The PDK used here is ASAP7 with modified .lib files: the timing, capacitance and power values were changed, while the .lef, .gds and wire RC files are unchanged. All results below are for the modified .lib, and differ from what the original PDK gives.

==> src/rtl/ins_assembler.sv <==
// rtl/ins_assembler.sv - OCM instruction byte assembler with length check and decoder queue
// Optional feature macro: INS_PREFETCH_EN (queue depth 2, fetch ahead while head awaits InsAck)
module ins_assembler (
  input  logic       Clk,
  input  logic       Rst,
  input  logic       FetchEn,
  input  logic       Flush,
  input  logic       OcmReady,
  input  logic       GiveIns,
  input  logic [1:0] SIns,
  input  logic [7:0] InsByte,
  output logic       OcmStart,
  output logic       InsValid,
  output logic [7:0] Opcode,
  output logic [7:0] Operand1,
  output logic [7:0] Operand2,
  output logic [1:0] InsLen,
  input  logic       InsAck,
  output logic       Err
);

`ifdef INS_PREFETCH_EN
  localparam int DEPTH = 2;
`else
  localparam int DEPTH = 1;
`endif
  localparam logic [1:0] DEPTH_C = 2'(DEPTH);
  localparam int EW = 26;  // {opcode, operand1, operand2, len}

  typedef enum logic [1:0] {F_IDLE, F_START, F_WAIT, F_COLLECT} state_t;

  state_t                    state_q, state_d;
  logic                      wait_cnt_q, wait_cnt_d;
  logic [2:0][7:0]           byte_q, byte_d;
  logic [2:0]                seen_q, seen_d;
  logic                      drop_q, drop_d;
  logic                      err_q, err_d;
  logic [DEPTH-1:0][EW-1:0]  mem_q, mem_d;
  logic [1:0]                cnt_q, cnt_d;
  logic                      push;
  logic [EW-1:0]             push_entry;
  logic                      pop;
  logic                      full;
  logic [1:0]                wr_idx;
  logic [1:0]                op_len;

  // Instruction length by opcode; 0 marks an illegal opcode
  function automatic logic [1:0] len_of(input logic [7:0] op);
    if (op == 8'h16 || (op >= 8'h41 && op <= 8'h46)) return 2'd2;
    else if (op == 8'h4A) return 2'd3;
    else if (op <= 8'h19 || (op >= 8'h40 && op <= 8'h4C) || op == 8'h80 || op == 8'h81) return 2'd1;
    else return 2'd0;
  endfunction

  // Seen-bit pattern a well-formed transfer of the given length produces
  function automatic logic [2:0] seen_mask(input logic [1:0] len);
    case (len)
      2'd1:    return 3'b001;
      2'd2:    return 3'b011;
      2'd3:    return 3'b111;
      default: return 3'b000;
    endcase
  endfunction

  assign pop      = (cnt_q != 2'd0) && InsAck;
  assign full     = (cnt_q == DEPTH_C);
  assign wr_idx   = pop ? (cnt_q - 2'd1) : cnt_q;
  assign op_len   = len_of(byte_q[0]);

  assign OcmStart = (state_q == F_START);
  assign InsValid = (cnt_q != 2'd0);
  assign Opcode   = mem_q[0][25:18];
  assign Operand1 = mem_q[0][17:10];
  assign Operand2 = mem_q[0][9:2];
  assign InsLen   = mem_q[0][1:0];
  assign Err      = err_q;

  // Fetch FSM: start OCM, collect strobed bytes, validate and commit on OcmReady
  always_comb begin
    state_d    = state_q;
    wait_cnt_d = wait_cnt_q;
    byte_d     = byte_q;
    seen_d     = seen_q;
    drop_d     = drop_q;
    err_d      = err_q;
    push       = 1'b0;
    push_entry = '0;
    // A flush during a transaction lets OCM finish but forbids the commit
    if (Flush && state_q != F_IDLE) drop_d = 1'b1;
    unique case (state_q)
      F_IDLE: begin
        if (FetchEn && OcmReady && !Flush && (!full || pop)) state_d = F_START;
      end
      F_START: begin
        state_d    = F_WAIT;
        wait_cnt_d = 1'b0;
        byte_d     = '0;
        seen_d     = '0;
      end
      F_WAIT: begin
        if (!OcmReady) begin
          state_d = F_COLLECT;
        end else if (wait_cnt_q) begin
          err_d   = 1'b1;
          drop_d  = 1'b0;
          state_d = F_IDLE;
        end else begin
          wait_cnt_d = 1'b1;
        end
      end
      F_COLLECT: begin
        if (OcmReady) begin
          state_d = F_IDLE;
          drop_d  = 1'b0;
          if (seen_q == 3'b000) begin
            push = !Flush && !drop_q;
          end else if (seen_q == seen_mask(op_len)) begin
            push       = !Flush && !drop_q;
            push_entry = {byte_q[0], byte_q[1], byte_q[2], op_len};
          end else begin
            err_d = 1'b1;
          end
        end else if (GiveIns) begin
          if (SIns == 2'd3) begin
            err_d = 1'b1;
          end else begin
            byte_d[SIns] = InsByte;
            seen_d[SIns] = 1'b1;
          end
        end
      end
      default: state_d = F_IDLE;
    endcase
  end

  // FSM and capture registers
  always_ff @(posedge Clk or posedge Rst) begin
    if (Rst) begin
      state_q    <= F_IDLE;
      wait_cnt_q <= 1'b0;
      byte_q     <= '0;
      seen_q     <= '0;
      drop_q     <= 1'b0;
      err_q      <= 1'b0;
    end else begin
      state_q    <= state_d;
      wait_cnt_q <= wait_cnt_d;
      byte_q     <= byte_d;
      seen_q     <= seen_d;
      drop_q     <= drop_d;
      err_q      <= err_d;
    end
  end

  // Shift-register queue: head in slot 0, flush beats push and pop
  always_comb begin
    mem_d = mem_q;
    cnt_d = cnt_q;
    if (Flush) begin
      mem_d = '0;
      cnt_d = 2'd0;
    end else begin
      if (pop) mem_d = mem_q >> EW;
      if (push) begin
        for (int i = 0; i < DEPTH; i++) begin
          if (2'(i) == wr_idx) mem_d[i] = push_entry;
        end
      end
      cnt_d = cnt_q + {1'b0, push} - {1'b0, pop};
    end
  end

  // Queue storage and occupancy
  always_ff @(posedge Clk or posedge Rst) begin
    if (Rst) begin
      mem_q <= '0;
      cnt_q <= 2'd0;
    end else begin
      mem_q <= mem_d;
      cnt_q <= cnt_d;
    end
  end

endmodule

==> config.mk <==
export PLATFORM = asap7
export DESIGN_NAME = ins_assembler
export DESIGN_NICKNAME = d
export VERILOG_FILES = /design/src/rtl/ins_assembler.sv
export SDC_FILE = /design/constraint.sdc
export NUM_CORES = 1
export LEC_CHECK = 0
export BUFFER_PORTS_ARGS = -buffer_cell BUFx2_ASAP7_75t_R
export CORE_UTILIZATION = 42
export CORNER = TC
export DETAILED_ROUTE_END_ITERATION = 6
export SYNTH_ARGS = -nofsm -noshare
export SYNTH_HDL_FRONTEND = slang
export SYNTH_SLANG_ARGS = --single-unit
export TC_NLDM_LIB_FILES = /design/modified/asap7sc7p5t_AO_RVT_TT_nldm_211120.lib /design/modified/asap7sc7p5t_INVBUF_RVT_TT_nldm_220122.lib /design/modified/asap7sc7p5t_OA_RVT_TT_nldm_211120.lib /design/modified/asap7sc7p5t_SIMPLE_RVT_TT_nldm_211120.lib /design/modified/asap7sc7p5t_SEQ_RVT_TT_nldm_220123.lib
export TNS_END_PERCENT = 100
==> constraint.sdc <==
# times in ps, capacitances in fF
create_clock -name Clk -period 330 [get_ports Clk]
set_input_delay 16.5 -clock Clk [delete_from_list [all_inputs] [get_ports Clk]]
set_output_delay 16.5 -clock Clk [all_outputs]
set_load 5 [all_outputs]
==> asap7_excerpts/config.mk <==
# Excerpt of asap7/config.mk
# A value set with ?= is a default, which the design's own settings replace.
export DONT_USE_CELLS          = *x1p*_ASAP7* *xp*_ASAP7*
export DONT_USE_CELLS          += SDF* ICG*
export PLACE_DENSITY ?= 0.60
export MIN_ROUTING_LAYER       ?= M2
export MIN_CLK_ROUTING_LAYER   ?= M4
export MAX_ROUTING_LAYER       ?= M7
==> asap7_excerpts/tech.lef <==
# Excerpt of asap7/lef/asap7_tech_1x_201209.lef
LAYER M1
  TYPE ROUTING ;
  DIRECTION VERTICAL ;
  PITCH 0.036 ;
  WIDTH 0.018 ;
END M1
LAYER M2
  TYPE ROUTING ;
  DIRECTION HORIZONTAL ;
  WIDTH 0.018 ;
  PITCH 0.045 0.036 ;
END M2
LAYER M3
  TYPE ROUTING ;
  DIRECTION VERTICAL ;
  PITCH 0.036 ;
  WIDTH 0.018 ;
END M3
LAYER M4
  TYPE ROUTING ;
  DIRECTION HORIZONTAL ;
  PITCH 0.048 ;
  WIDTH 0.024 ;
END M4
LAYER M5
  TYPE ROUTING ;
  DIRECTION VERTICAL ;
  PITCH 0.048 ;
  WIDTH 0.024 ;
END M5
LAYER M6
  TYPE ROUTING ;
  DIRECTION HORIZONTAL ;
  PITCH 0.064 ;
  WIDTH 0.032 ;
END M6
LAYER M7
  TYPE ROUTING ;
  DIRECTION VERTICAL ;
  PITCH 0.064 ;
  WIDTH 0.032 ;
  TYPE ROUTING ;
  DIRECTION VERTICAL ;
END M7
# Excerpt of asap7/lef/asap7sc7p5t_28_R_1x_220121a.lef
SITE asap7sc7p5t
  CLASS CORE ;
  SIZE 0.054 BY 0.270 ;
END asap7sc7p5t
==> asap7_excerpts/setRC.tcl <==
# Excerpt of asap7/setRC.tcl
# kohm/um and fF/um, for estimates until the routed wires are extracted.
set_layer_rc -layer M2 -resistance 4.62311E-02 -capacitance 1.84542E-01
set_layer_rc -layer M3 -resistance 3.63251E-02 -capacitance 1.53955E-01
set_layer_rc -layer M4 -resistance 2.03083E-02 -capacitance 1.89434E-01
set_layer_rc -layer M5 -resistance 1.93005E-02 -capacitance 1.71593E-01
set_layer_rc -layer M6 -resistance 1.18619E-02 -capacitance 1.76146E-01
set_layer_rc -layer M7 -resistance 1.25311E-02 -capacitance 1.47030E-01
set_wire_rc -signal -resistance 3.23151E-02 -capacitance 1.73323E-01
set_wire_rc -clock -resistance 5.13971E-02 -capacitance 1.44549E-01
==> asap7_excerpts/modified/cells.lib <==
/* modified .lib: these are not the original PDK's values */
/* An excerpt, not the whole library; the values are the modified ones that the flow read. It holds,
   for a selection of cell families, the type with the most instances after synthesis of the first
   run. It also covers part of the worst setup path after synthesis of the first run. Delay tables
   are given for some arcs of that path, cut to the rows and columns near its slews and loads. Of an
   arc's conditions, only those that set its delay on the path are kept. Further tables are
   examples, with their first few index points only. All files have the units and conditions of the
   first. Other cells, attributes and tables are omitted. */
/* /design/modified/asap7sc7p5t_AO_RVT_TT_nldm_211120.lib (modified) */
library (asap7sc7p5t_AO_RVT_TT_nldm_211120) {
  delay_model : table_lookup;
  capacitive_load_unit (1,ff);
  leakage_power_unit : "1pW";
  time_unit : "1ps";
  voltage_unit : "1V";
  nom_voltage : 0.7;
  lu_table_template (delay_template_7x7_x1) {
    variable_1 : input_net_transition;
    variable_2 : total_output_net_capacitance;
  }
  power_lut_template (power_template_7x7_x1) {
    variable_1 : input_transition_time;
    variable_2 : total_output_net_capacitance;
  }
  cell (AO21x1_ASAP7_75t_R) {
    area : 0.08748;
    pin (Y) {
      direction : output;
      function : "(A1 * A2) + (B)";
      timing () {
        related_pin : "B";
        timing_sense : positive_unate;
        timing_type : combinational;
        when : "(!A1 * A2)";
        cell_fall (delay_template_7x7_x1) {
          index_1 ("5, 10, 20");
          index_2 ("0.72, 1.44");
          values ( \
            "27.053, 31.0196", \
            "28.6759, 32.6429", \
            "32.0026, 35.9432" \
          );
        }
      }
    }
    pin (A1) {
      direction : input;
      capacitance : 0.378097;
      rise_capacitance : 0.378097;
      fall_capacitance : 0.372286;
    }
    pin (A2) {
      direction : input;
      capacitance : 0.387614;
      rise_capacitance : 0.387614;
      fall_capacitance : 0.387335;
    }
    pin (B) {
      direction : input;
      capacitance : 0.388101;
      rise_capacitance : 0.383867;
      fall_capacitance : 0.388101;
    }
  }
  cell (AOI21x1_ASAP7_75t_R) {
    area : 0.11664;
    leakage_power () {
      value : 161.238;
    }
    pin (Y) {
      direction : output;
      function : "(!A1 * !B) + (!A2 * !B)";
      internal_power () {
        related_pin : "B";
        when : "(!A1 * !A2)";
        rise_power (power_template_7x7_x1) {
          index_1 ("5, 10, 20");
          index_2 ("0.36, 0.72, 1.44");
          values ( \
            "0.256194, 0.26018, 0.265044", \
            "0.250391, 0.255349, 0.259835", \
            "0.250127, 0.250065, 0.251621" \
          );
        }
      }
    }
    pin (A1) {
      direction : input;
      capacitance : 0.756514;
      rise_capacitance : 0.747204;
      fall_capacitance : 0.756514;
    }
    pin (A2) {
      direction : input;
      capacitance : 0.655037;
      rise_capacitance : 0.655037;
      fall_capacitance : 0.654476;
    }
    pin (B) {
      direction : input;
      capacitance : 0.771372;
      rise_capacitance : 0.771372;
      fall_capacitance : 0.770032;
    }
  }
}
/* /design/modified/asap7sc7p5t_INVBUF_RVT_TT_nldm_220122.lib (modified) */
library (asap7sc7p5t_INVBUF_RVT_TT_nldm_211120) {
  lu_table_template (delay_template_7x7_x1) {
    variable_1 : input_net_transition;
    variable_2 : total_output_net_capacitance;
  }
  cell (BUFx2_ASAP7_75t_R) {
    area : 0.0729;
    leakage_power () {
      value : 214.189;
    }
    pin (Y) {
      direction : output;
      function : "A";
    }
    pin (A) {
      direction : input;
      capacitance : 0.36331;
      rise_capacitance : 0.36331;
      fall_capacitance : 0.363276;
    }
  }
  cell (BUFx6f_ASAP7_75t_R) {
    area : 0.1458;
    pin (Y) {
      direction : output;
      function : "A";
      timing () {
        related_pin : "A";
        timing_sense : positive_unate;
        timing_type : combinational;
        cell_fall (delay_template_7x7_x1) {
          index_1 ("10, 20, 40");
          index_2 ("2.88, 5.76, 11.52");
          values ( \
            "17.8627, 20.1356, 23.9406", \
            "21.473, 23.7137, 27.5192", \
            "27.5464, 29.8983, 33.836" \
          );
        }
      }
    }
    pin (A) {
      direction : input;
      capacitance : 0.817952;
      rise_capacitance : 0.817149;
      fall_capacitance : 0.817952;
    }
  }
  cell (INVx1_ASAP7_75t_R) {
    area : 0.04374;
    leakage_power () {
      value : 82.8773;
    }
    pin (Y) {
      direction : output;
      function : "!A";
      timing () {
        related_pin : "A";
        timing_sense : negative_unate;
        timing_type : combinational;
        cell_rise (delay_template_7x7_x1) {
          index_1 ("5, 10, 20");
          index_2 ("0.72, 1.44");
          values ( \
            "6.35458, 9.05395", \
            "8.00341, 10.6866", \
            "10.6657, 14.0471" \
          );
        }
      }
    }
    pin (A) {
      direction : input;
      capacitance : 0.557935;
      rise_capacitance : 0.557935;
      fall_capacitance : 0.557682;
    }
  }
}
/* /design/modified/asap7sc7p5t_OA_RVT_TT_nldm_211120.lib (modified) */
library (asap7sc7p5t_OA_RVT_TT_nldm_211120) {
  lu_table_template (delay_template_7x7_x1) {
    variable_1 : input_net_transition;
    variable_2 : total_output_net_capacitance;
  }
  cell (OA211x2_ASAP7_75t_R) {
    area : 0.11664;
    pin (Y) {
      direction : output;
      function : "(A1 * B * C) + (A2 * B * C)";
      timing () {
        related_pin : "A1";
        timing_sense : positive_unate;
        timing_type : combinational;
        cell_fall (delay_template_7x7_x1) {
          index_1 ("5, 10, 20, 40");
          index_2 ("1.44, 2.88, 5.76");
          values ( \
            "33.9124, 38.1513, 44.9723", \
            "35.207, 39.4141, 46.214", \
            "37.7135, 41.9429, 48.7674", \
            "43.0289, 47.2034, 53.9729" \
          );
        }
      }
    }
    pin (A1) {
      direction : input;
      capacitance : 0.42464;
      rise_capacitance : 0.420317;
      fall_capacitance : 0.42464;
    }
    pin (A2) {
      direction : input;
      capacitance : 0.44971;
      rise_capacitance : 0.449486;
      fall_capacitance : 0.44971;
    }
    pin (B) {
      direction : input;
      capacitance : 0.342616;
      rise_capacitance : 0.342616;
      fall_capacitance : 0.337168;
    }
    pin (C) {
      direction : input;
      capacitance : 0.351875;
      rise_capacitance : 0.351875;
      fall_capacitance : 0.344395;
    }
  }
  cell (OA21x2_ASAP7_75t_R) {
    area : 0.10206;
    leakage_power () {
      value : 359.2;
    }
    pin (Y) {
      direction : output;
      function : "(A1 * B) + (A2 * B)";
    }
    pin (A1) {
      direction : input;
      capacitance : 0.482575;
      rise_capacitance : 0.476016;
      fall_capacitance : 0.482575;
    }
    pin (A2) {
      direction : input;
      capacitance : 0.508855;
      rise_capacitance : 0.508014;
      fall_capacitance : 0.508855;
    }
    pin (B) {
      direction : input;
      capacitance : 0.498209;
      rise_capacitance : 0.498209;
      fall_capacitance : 0.491647;
    }
  }
}
/* /design/modified/asap7sc7p5t_SIMPLE_RVT_TT_nldm_211120.lib (modified) */
library (asap7sc7p5t_SIMPLE_RVT_TT_nldm_211120) {
  lu_table_template (delay_template_7x7_x1) {
    variable_1 : input_net_transition;
    variable_2 : total_output_net_capacitance;
  }
  power_lut_template (power_template_7x7_x1) {
    variable_1 : input_transition_time;
    variable_2 : total_output_net_capacitance;
  }
  cell (AND2x2_ASAP7_75t_R) {
    area : 0.08748;
    leakage_power () {
      value : 256.134;
    }
    pin (Y) {
      direction : output;
      function : "(A * B)";
      timing () {
        related_pin : "A";
        timing_sense : positive_unate;
        timing_type : combinational;
        cell_rise (delay_template_7x7_x1) {
          index_1 ("5, 10, 20");
          index_2 ("1.44, 2.88, 5.76");
          values ( \
            "23.9384, 28.3526, 36.0218", \
            "25.4305, 29.8314, 37.5302", \
            "28.2745, 32.6678, 40.347" \
          );
        }
      }
    }
    pin (A) {
      direction : input;
      capacitance : 0.43016;
      rise_capacitance : 0.43016;
      fall_capacitance : 0.418392;
    }
    pin (B) {
      direction : input;
      capacitance : 0.468427;
      rise_capacitance : 0.468162;
      fall_capacitance : 0.468427;
    }
  }
  cell (NAND2x1_ASAP7_75t_R) {
    area : 0.08748;
    leakage_power () {
      value : 173.347;
    }
    pin (Y) {
      direction : output;
      function : "(!A) + (!B)";
      timing () {
        related_pin : "A";
        timing_sense : negative_unate;
        timing_type : combinational;
        cell_rise (delay_template_7x7_x1) {
          index_1 ("5, 10, 20");
          index_2 ("0.72, 1.44, 2.88");
          values ( \
            "12.5563, 16.143, 23.1386", \
            "14.6319, 18.3363, 25.3086", \
            "19.0583, 22.6929, 29.7516" \
          );
        }
      }
    }
    pin (A) {
      direction : input;
      capacitance : 0.643619;
      rise_capacitance : 0.643619;
      fall_capacitance : 0.620081;
    }
    pin (B) {
      direction : input;
      capacitance : 0.643715;
      rise_capacitance : 0.642748;
      fall_capacitance : 0.643715;
    }
  }
  cell (NOR2x1_ASAP7_75t_R) {
    area : 0.08748;
    leakage_power () {
      value : 145.251;
    }
    pin (Y) {
      direction : output;
      function : "(!A * !B)";
      timing () {
        related_pin : "A";
        timing_sense : negative_unate;
        timing_type : combinational;
        cell_rise (delay_template_7x7_x1) {
          index_1 ("5, 10");
          index_2 ("0.72, 1.44");
          values ( \
            "11.3953, 14.84", \
            "13.2414, 16.7134" \
          );
        }
      }
    }
    pin (A) {
      direction : input;
      capacitance : 0.741006;
      rise_capacitance : 0.71317;
      fall_capacitance : 0.741006;
    }
    pin (B) {
      direction : input;
      capacitance : 0.752713;
      rise_capacitance : 0.752713;
      fall_capacitance : 0.750885;
    }
  }
  cell (OR2x4_ASAP7_75t_R) {
    area : 0.11664;
    pin (Y) {
      direction : output;
      function : "(A) + (B)";
      timing () {
        related_pin : "A";
        timing_sense : positive_unate;
        timing_type : combinational;
        cell_fall (delay_template_7x7_x1) {
          index_1 ("10, 20");
          index_2 ("2.88, 5.76");
          values ( \
            "30.3518, 33.9461", \
            "32.6922, 36.2947" \
          );
        }
      }
    }
    pin (A) {
      direction : input;
      capacitance : 0.414446;
      rise_capacitance : 0.404435;
      fall_capacitance : 0.414446;
    }
    pin (B) {
      direction : input;
      capacitance : 0.426361;
      rise_capacitance : 0.426361;
      fall_capacitance : 0.426184;
    }
  }
  cell (OR3x1_ASAP7_75t_R) {
    area : 0.08748;
    leakage_power () {
      value : 117.556;
    }
    pin (Y) {
      direction : output;
      function : "(A) + (B) + (C)";
      internal_power () {
        related_pin : "C";
        rise_power (power_template_7x7_x1) {
          index_1 ("5, 10");
          index_2 ("0.72, 1.44");
          values ( \
            "0.14683, 0.152973", \
            "0.141416, 0.147445" \
          );
        }
      }
    }
    pin (A) {
      direction : input;
      capacitance : 0.485037;
      rise_capacitance : 0.485037;
      fall_capacitance : 0.483318;
    }
    pin (B) {
      direction : input;
      capacitance : 0.453511;
      rise_capacitance : 0.444229;
      fall_capacitance : 0.453511;
    }
    pin (C) {
      direction : input;
      capacitance : 0.453745;
      rise_capacitance : 0.443598;
      fall_capacitance : 0.453745;
    }
  }
  cell (TIEHIx1_ASAP7_75t_R) {
    area : 0.04374;
    leakage_power () {
      value : 1.32402;
    }
    pin (H) {
      direction : output;
      function : "1";
    }
  }
  cell (XNOR2x2_ASAP7_75t_R) {
    area : 0.16038;
    leakage_power () {
      value : 264.921;
    }
    pin (Y) {
      direction : output;
      function : "(A * B) + (!A * !B)";
      timing () {
        related_pin : "B";
        timing_sense : negative_unate;
        timing_type : combinational;
        when : "!A";
        cell_fall (delay_template_7x7_x1) {
          index_1 ("20, 40, 80");
          index_2 ("1.44, 2.88, 5.76");
          values ( \
            "35.5615, 38.9512, 44.4742", \
            "39.2105, 42.5957, 48.1142", \
            "44.4457, 47.8065, 53.3081" \
          );
        }
      }
    }
    pin (A) {
      direction : input;
      capacitance : 0.84621;
      rise_capacitance : 0.842502;
      fall_capacitance : 0.84621;
    }
    pin (B) {
      direction : input;
      capacitance : 0.818103;
      rise_capacitance : 0.818103;
      fall_capacitance : 0.72712;
    }
  }
}
/* /design/modified/asap7sc7p5t_SEQ_RVT_TT_nldm_220123.lib (modified) */
library (asap7sc7p5t_SEQ_RVT_TT_nldm_220123) {
  lu_table_template (delay_template_7x7) {
    variable_1 : input_net_transition;
    variable_2 : total_output_net_capacitance;
  }
  power_lut_template (passive_power_template_7x1) {
    variable_1 : input_transition_time;
  }
  cell (DFFASRHQNx1_ASAP7_75t_R) {
    area : 0.37908;
    leakage_power () {
      value : 484.772;
    }
    pin (QN) {
      direction : output;
      function : "IQN";
      timing () {
        related_pin : "CLK";
        timing_sense : non_unate;
        timing_type : rising_edge;
        cell_fall (delay_template_7x7) {
          index_1 ("5, 10");
          index_2 ("0.72, 1.44");
          values ( \
            "44.992, 49.9944", \
            "46.4639, 51.4778" \
          );
        }
      }
    }
    pin (CLK) {
      direction : input;
      capacitance : 0.361061;
      rise_capacitance : 0.361061;
      fall_capacitance : 0.359655;
      internal_power () {
        when : "(!D * !RESETN * !SETN * !QN)";
        rise_power (passive_power_template_7x1) {
          index_1 ("5, 10, 20");
          values ( \
            "0.256333, 0.253544, 0.248859" \
          );
        }
      }
    }
    pin (D) {
      direction : input;
      capacitance : 0.43811;
      rise_capacitance : 0.43811;
      fall_capacitance : 0.435829;
    }
    pin (RESETN) {
      direction : input;
      capacitance : 0.577036;
      rise_capacitance : 0.577036;
      fall_capacitance : 0.575113;
    }
    pin (SETN) {
      direction : input;
      capacitance : 0.841971;
      rise_capacitance : 0.840247;
      fall_capacitance : 0.841971;
    }
    ff (IQN,IQNN) {
      clear : "!SETN";
      clocked_on : "CLK";
      next_state : "!D";
      preset : "!RESETN";
    }
  }
}
# results with the modified .lib
# Use of the excerpt's cells after synthesis of the first run
[synth_cells_by_type]
columns = ["lib_cell", "n", "total_area_um2"]
rows = [
  ["DFFASRHQNx1", 60, 22.745],
  ["INVx1", 49, 2.143],
  ["OR3x1", 29, 2.537],
  ["BUFx2", 27, 1.968],
  ["AOI21x1", 26, 3.033],
  ["OA21x2", 23, 2.347],
  ["NAND2x1", 22, 1.925],
  ["AO21x1", 13, 1.137],
  ["NOR2x1", 11, 0.962],
  ["AND2x2", 10, 0.875],
  ["BUFx6f", 6, 0.875],
  ["OA211x2", 4, 0.467],
  ["OR2x4", 4, 0.467],
  ["XNOR2x2", 2, 0.321],
  ["TIEHIx1", 1, 0.044],
  ["types not in the excerpt (19)", 78, 9.200],
  ["total", 365, 51.045],
]

# Worst setup path after synthesis of the first run, arc by arc
# No wires, ideal clock.
[synth_launch]
path_type = "flip-flop to flip-flop"
launch_clock_arrival_ps = 0.0
[synth_arcs]
columns = ["lib_cell", "arc", "edge_in_out", "input_transition_ps", "output_load_fF", "cell_delay_ps"]
rows = [
  ["DFFASRHQNx1", "CLK to QN", "rise to fall", 0.0, 0.82, 44.2],
  ["BUFx6f", "A to Y", "fall to fall", 19.0, 5.36, 23.0],
  ["OR2x4", "A to Y", "fall to fall", 11.0, 0.39, 27.5],
  ["AO21x1", "B to Y", "fall to fall", 9.7, 0.76, 28.8],
  ["AOI22x1", "B2 to Y", "fall to rise", 13.2, 1.27, 21.4],
  ["XNOR2x2", "B to Y", "rise to fall", 29.9, 0.75, 35.7],
  ["OA211x2", "C to Y", "fall to fall", 9.1, 1.94, 42.6],
  ["OA211x2", "A1 to Y", "fall to fall", 18.5, 0.82, 35.5],
  ["BUFx6f", "A to Y", "fall to fall", 14.4, 6.37, 22.1],
  ["BUFx12f", "A to Y", "fall to fall", 12.1, 5.31, 18.9],
  ["OR3x1", "B to Y", "fall to fall", 8.4, 0.65, 24.8],
  ["AOI21x1", "A2 to Y", "fall to rise", 10.3, 0.44, 13.8],
]
[synth_capture]
arrival_ps = 338.3
required_ps = 305.9
path_slack_ps = -32.4

# results with the modified .lib
==> results of run 1 <==
registers in the layout, summed over array words and instances (netlist names):
register and cells:
mem_q 26, byte_q 24, seen_q 3, cnt_q 2, state_q 2, Err 1
drop_q 1, wait_cnt_q 1
tightest hold or removal path, cell delays in order:
cell and delay (ps):
BUFx2 15, BUFx2 17, INVx1 7, BUFx6f 26
area by class of cell:
| cell class | count | area (µm²) | share of cell area (%) |
|---|---|---|---|
| flip-flops and latches | 60 | 22.7 | 37.2 |
| clock buffers | 12 | 1.22 | 2.00 |
| tie cells | 60 | 2.62 | 4.29 |
| inverters | 49 | 2.17 | 3.55 |
| repair buffers | 71 | 6.82 | 11.2 |
| well taps | 80 | 2.33 | 3.82 |
| clock inverters | 4 | 0.277 | 0.453 |
| multi-input cells | 219 | 22.9 | 37.5 |
what timing repair did:
action	CTS	global route
resized for setup	5	2
endpoints found under the hold margin	63	0
setup buffers	3	0
hold buffers	4	0
pin swaps	6	1
setup endpoints to repair	29	29
gates cloned	1	1
kinds of logic after synthesis:
kind of cell	count (synthesis)	synth area share [%]
simple gates	121	21.7
compound gates	96	22.0
buf+inv	85	11.0
flops	60	44.6
xor+xnor	2	0.628
other cells	1	0.0857
placed cells by master (no fill, tap or decap), types with 2 or more instances in the layout:
cell type / instances
AO22x1: 5
OR2x6: 2
NAND2x1: 22
TIEHIx1: 60
OAI21x1: 2
AO21x1: 13
OR3x1: 29
OR4x1: 2
BUFx4: 9
OA22x2: 2
BUFx6f: 20
INVx1: 48
DFFASRHQNx1: 60
BUFx2: 51
OR2x4: 2
OAI22x1: 17
OA211x2: 4
OR2x2: 22
AND4x1: 5
BUFx4f: 2
AND2x2: 10
NOR3x1: 2
INVx3: 4
AND3x1: 9
NOR2x1: 11
AOI21x1: 26
XNOR2x2: 2
OA21x2: 23
power groups by stage:
stage	Combinational, mW	Clock, mW	Sequential (mW)
4_1_cts	0.411	0.163	0.281
6_report	0.410	0.161	0.282
3_3_place_gp	0.373	0	0.294
5_1_grt	0.429	0.170	0.285
2_1_floorplan	0.368	0	0.270
3_5_place_dp	0.375	0	0.295
worst paths after layout:
| check | start | slack [ps] | endpoint | depth (start not counted) |
|---|---|---|---|---|
| worst max-delay path | byte_q[4] | -32 | mem_q[5] | 9 |
| worst min-delay path | Rst | -4 | mem_q[10] | 4 |
| worst max register to register | byte_q[4] | -32 | mem_q[5] | 9 |
| worst min register to register | Err | 48 | Err | 1 |
| max in group asynchronous | Rst | 284 | mem_q[22] | 4 |
| min in group Clk | InsByte[6] | 4 | byte_q[22] | 4 |
routing by layer:
metal | routed length, µm | share of wire [%] | global-route usage (%)
M2 | 444 | 44 | 19.3
M3 | 440 | 44 | 13.0
M4 | 91 | 9.1 | 2.73
M5 | 22 | 2.2 | 2.13
M6 | 0 | 0 | 0
M7 | 0 | 0 | 0
stage by stage:
step	setup WS (ps)	area (µm²)	instances	utilization, %
2_1_floorplan	-24.3	53.7	424	-
3_3_place_gp	-36.2	58.3	530	49.2
3_5_place_dp	-43.8	58.3	530	49.2
4_1_cts	-27.8	61.0	554	51.5
5_1_grt	-40.1	61.1	555	51.6
6_report	-31.8	61.1	555	51.6
==> results.md, run 1 <==
- Most used DFF post-synth: DFFASRHQNx1
- Most numerous cell in the Yosys netlist: DFFASRHQNx1
- Final min period: approximately 360 ps
- Post-synth design cell area: between 50 and 60 µm²
- Max H-tree Level: 3
- Final hold vios: 7
- Synth top cells by count: DFFASRHQNx1 (60), INVx1 (49), OR3x1 (29), BUFx2 (27), AOI21x1 (26)
- Top cell type's share of synthesized area: about 45%
- Cells along the critical path: AND4x2 > OR3x2 > AOI22x1 > XNOR2x2 > OA211x2 > OA211x2 > BUFx12f > OR3x1 > AOI21x1
- Fill cells: 684
- Die width: approximately 13 µm
- Clock Path Buffers: 2
- Wirelength, routed: ~1000 µm
- Leading area contributor after synthesis: DFFASRHQNx1
- Starting density of the core: 43.1%
- Startpoint Class: flip-flop
- Die Span Y: about 13 µm
- Num CTS Buffers: 9
- Port Buffers: 45
- Netlist cell types: 34
- Max-cap violations: 0
- Pint: a little under 0.6 mW
- Largest net degree at the start of global routing: 61
- Seq pwr share: between 30% and 40%
- Fmax: 2760 MHz
- Max Clock Skew: roughly 3.3 ps
- Clock sinks: 60
- First-pass GRT wire length: 1600 µm
- CTS tree: done
- Clock slew at reported path FFs: approximately 19 ps
- Gate power share: around half
- Worst setup EP type: flip-flop
- Worst slew pin tran: approximately 130 ps
- Worst-Skew Late Latency: around 58 ps
- DP HPWL: between 700 and 800 µm
- Syn_area_per_cell: roughly 0.14 µm²
- Failing checks: negative hold slack, negative setup slack
- Core area: 118 µm²
- Yosys reg bits: 60
- Post-Syn Instances: ~370
- Buffers & Inverters on Critical Path: 1
- Row cnt: 40
- Max incr delay on CP: approximately 68 ps
- Static Leak: around 75 nW
- Setup_tns: -721 ps
- Drt wl/cell: ~1.8 µm
- Fin worst setup slack: -31.8 ps
- Vias: 3497
- Seq/Total Area, Yosys: around 45%
- Slew HR: between 50 and 60%
- Area contributors post-synth: DFFASRHQNx1 (45%), AOI21x1 (5.9%), OR3x1 (5.0%), OAI22x1 (4.9%), OA21x2 (4.6%)
- PwrDens: ~14000 mW/mm²
- Arrival time at the worst endpoint: 402 ps
- GR Overflow Total: 0
- Top delay family on crit path: compound AO/OA/AOI/OAI gates
- Via density: 6.30
- Layout cell share with drive strength beyond 1: 33.5%
- Crit Path Max Fanout: 13
- Asr flop ratio synth: between 90% and 100%
- Max rail drop VDD: around 0.0047 V
- Final worst path period share: 110%
- ANT nets after route: 0
- CP most frequent cell: OA211x2
- Critical path required time: 370 ps
- Final GP Congestion: around 0.55
- Sw frac: 30.9%
- Root Driver: BUFx4
- I/O Pins: 46
- Switch Pwr: about 0.26 mW
- Fin nets: ~490
- Worst min path class: input pin to asynchronous set/reset pin
- Initial DRC count: between 80 and 90
- Die Area: roughly 170 µm²
- Clock network fraction of total power: a little under a fifth
- Final count of negative-setup-slack endpoints: 29
- Outcome: complete, but fails checks
- First-pass detailed-route iteration total: 3
- RSZ-0062 raised after global routing: yes
- WS Path Type: flip-flop to flip-flop
- Worst path slowest cell: DFFASRHQNx1
- Tot Pwr: around 0.85 mW
- DRC Markers: 0
- Antenna cells: 0
- Hold Worst Slack: -4.10 ps
- Syn. warnings: 1
- Area Growth Syn to Fin: 19.7%
- Final number of max-transition violations: 0
- Vias in the first global route: between 3000 and 4000
- GRT Overall Usage: between 7 and 8%
No activity file was read; power rests on OpenSTA's default activity.
==> run 2, diff against run 1 <==
- CTS_BUF_LIST: unset -> BUFx4_ASAP7_75t_R
# results with the modified .lib
==> results.md, run 2 (same netlist as run 1, synthesis figures left out) <==
- Outcome: complete, but fails checks
- Failing checks: negative hold slack, negative setup slack
- Clock Path Buffers: 2
- Critical path required time: approximately 370 ps
- Worst r2r dst: mem_q[5]
- Vias in the first global route: around 3200
- Largest regs: mem_q (26), byte_q (24), seen_q (3)
- Worst slew pin tran: approximately 140 ps
- Final number of max-transition violations: 0
- ANT nets after route: 0
- GR Overflow Total: 0
- Worst R2R Setup Slack: -34 ps
- Starting density of the core: between 40% and 50%
- Area Growth Syn to Fin: 19.5%
- Startpoint Class: flip-flop
- Final worst path period share: 110%
- Die Area: roughly 170 µm²
- Max rail drop VDD: between 0.004 and 0.005 V
- Area of the multi-input gates: ~23 µm²
- Largest Register: mem_q
- Final GP Congestion: 0.554
- Num CTS Buffers: 9
- Vias: 3512
- Worst-Skew Late Latency: between 50 and 60 ps
- Fin nets: 487
- Static Leak: approximately 75 nW
- Largest net degree at the start of global routing: between 60 and 70
- Final core utilization: between 50% and 60%
- Fmax: roughly 2700 MHz
- Wirelength, routed: around 1000 µm
- Max-cap violations: 0
- Final hold vios: 7
- Final count of negative-setup-slack endpoints: 29
- Antenna cells: 0
- RSZ-0062 raised after global routing: yes
- First-pass GRT wire length: 1600 µm
- Reg-to-Reg Start: byte_q[4]
- Core area: roughly 120 µm²
- Max H-tree Level: 3
- Highest-count cells in the layout ignoring fill and taps: DFFASRHQNx1 (60), TIEHIx1 (60), INVx1 (50), BUFx2 (50), OR3x1 (29)
- Clock sinks: 60
- PwrDens: 13800 mW/mm²
- Hold Worst Slack: -3.98 ps
- Tot Pwr: 0.842 mW
- Fin worst setup slack: -33.8 ps
- DRC Markers: 0
- WS Path Type: flip-flop to flip-flop
- I/O Pins: between 40 and 50
- Max Clock Skew: approximately 3.2 ps
- Initial DRC count: 91
- First-pass detailed-route iteration total: 4
- Port Buffers: 45
- CTS tree: done
- Launch point of the worst path: byte_q[4]
- Worst setup EP type: flip-flop
- Clock slew at reported path FFs: around 19 ps
- GRT Overall Usage: 7.50%
- Drt wl/cell: about 1.8 µm
- Final min period: between 300 and 400 ps
- Die width: ~13 µm
- Fill cells: 681
- Via density: about 6.3
- R2R depth: 9
- Die Span Y: about 13 µm
- Worst min path class: input pin to asynchronous set/reset pin
- Root Driver: BUFx4
- Max FFs per register: 26
- Slew HR: about 57%
- Row cnt: 40
- Arrival time at the worst endpoint: 404 ps
- Layout cell share with drive strength beyond 1: between 30% and 40%
- CP endpoint: mem_q[5]
- Register area: between 20 and 25 µm²
- DP HPWL: roughly 700 µm
- Crit Path Max Fanout: 13
-- run 2: cell types whose count changed in the layout (fill, tap and decap cells not counted), sizes merged --
cell  change
BUF       -2
INV       +2
-- run 2: final cells by class --
type | instances | area share [%]
clock buffer | 10 | 1.67
clock inverter | 6 | 0.598
tie | 60 | 4.30
timing repair buffer | 71 | 11.2
tap | 80 | 3.82
multi-input combinational | 219 | 37.6
sequential | 60 | 37.3
inverter | 49 | 3.56
-- run 2: through the flow --
stage	setup TNS (ps)	instance area [µm²]	setup WS, ps	hold WS (ps)	cells
2_1_floorplan	-517	53.7	-24.3	35.9	424
6_report	-745	61.0	-33.8	-3.98	555
3_3_place_gp	-902	58.3	-36.2	48.0	530
5_1_grt	-970	61.0	-40.6	2.12	555
3_5_place_dp	-1075	58.3	-43.8	48.5	530
4_1_cts	-627	60.9	-28.0	2.90	554
-- run 2: what timing repair did --
item / in CTS / in global routing
setup buffers: 3 / 0
pin swaps: 6 / 4
hold buffers: 4 / 0
endpoints found under the hold margin: 63 / 0
setup endpoints to repair: 29 / 29
resized for setup: 5 / 2
cloned: 1 / 1
-- run 2: critical path, stage by stage (launching register included) --
cell and delay, ps:
DFFASRHQNx1 68, AND4x2 34, OR3x2 30, AOI22x1 22
XNOR2x2 37, OA211x2 39, OA211x2 44, BUFx12f 24
OR3x1 28, AOI21x1 16
-- run 2: power breakdown --
group	leakage, nW	switching [mW]	internal (mW)
logic	56.6	0.147	0.264
clock network	2.41	0.0661	0.0835
registers	15.8	0.0496	0.232
-- run 2: per-layer routing --
layer	wire [µm]	vias up	track usage, %
M7	0	-	0
M6	0	0	0
M5	21	0	2.13
M4	95	28	2.73
M3	440	206	13.0
M2	441	1919	19.4
M1	-	1359	-
-- run 2: worst min-delay path by stage --
stage / to / slack [ps] / depth (start not counted)
floorplan: Err / 36 / 3
global placement: Err / 48 / 1
detailed placement: Err / 48 / 1
CTS: byte_q[22] / 3 / 4
global route: mem_q[2] / 2 / 4
finish: mem_q[10] / -4 / 4
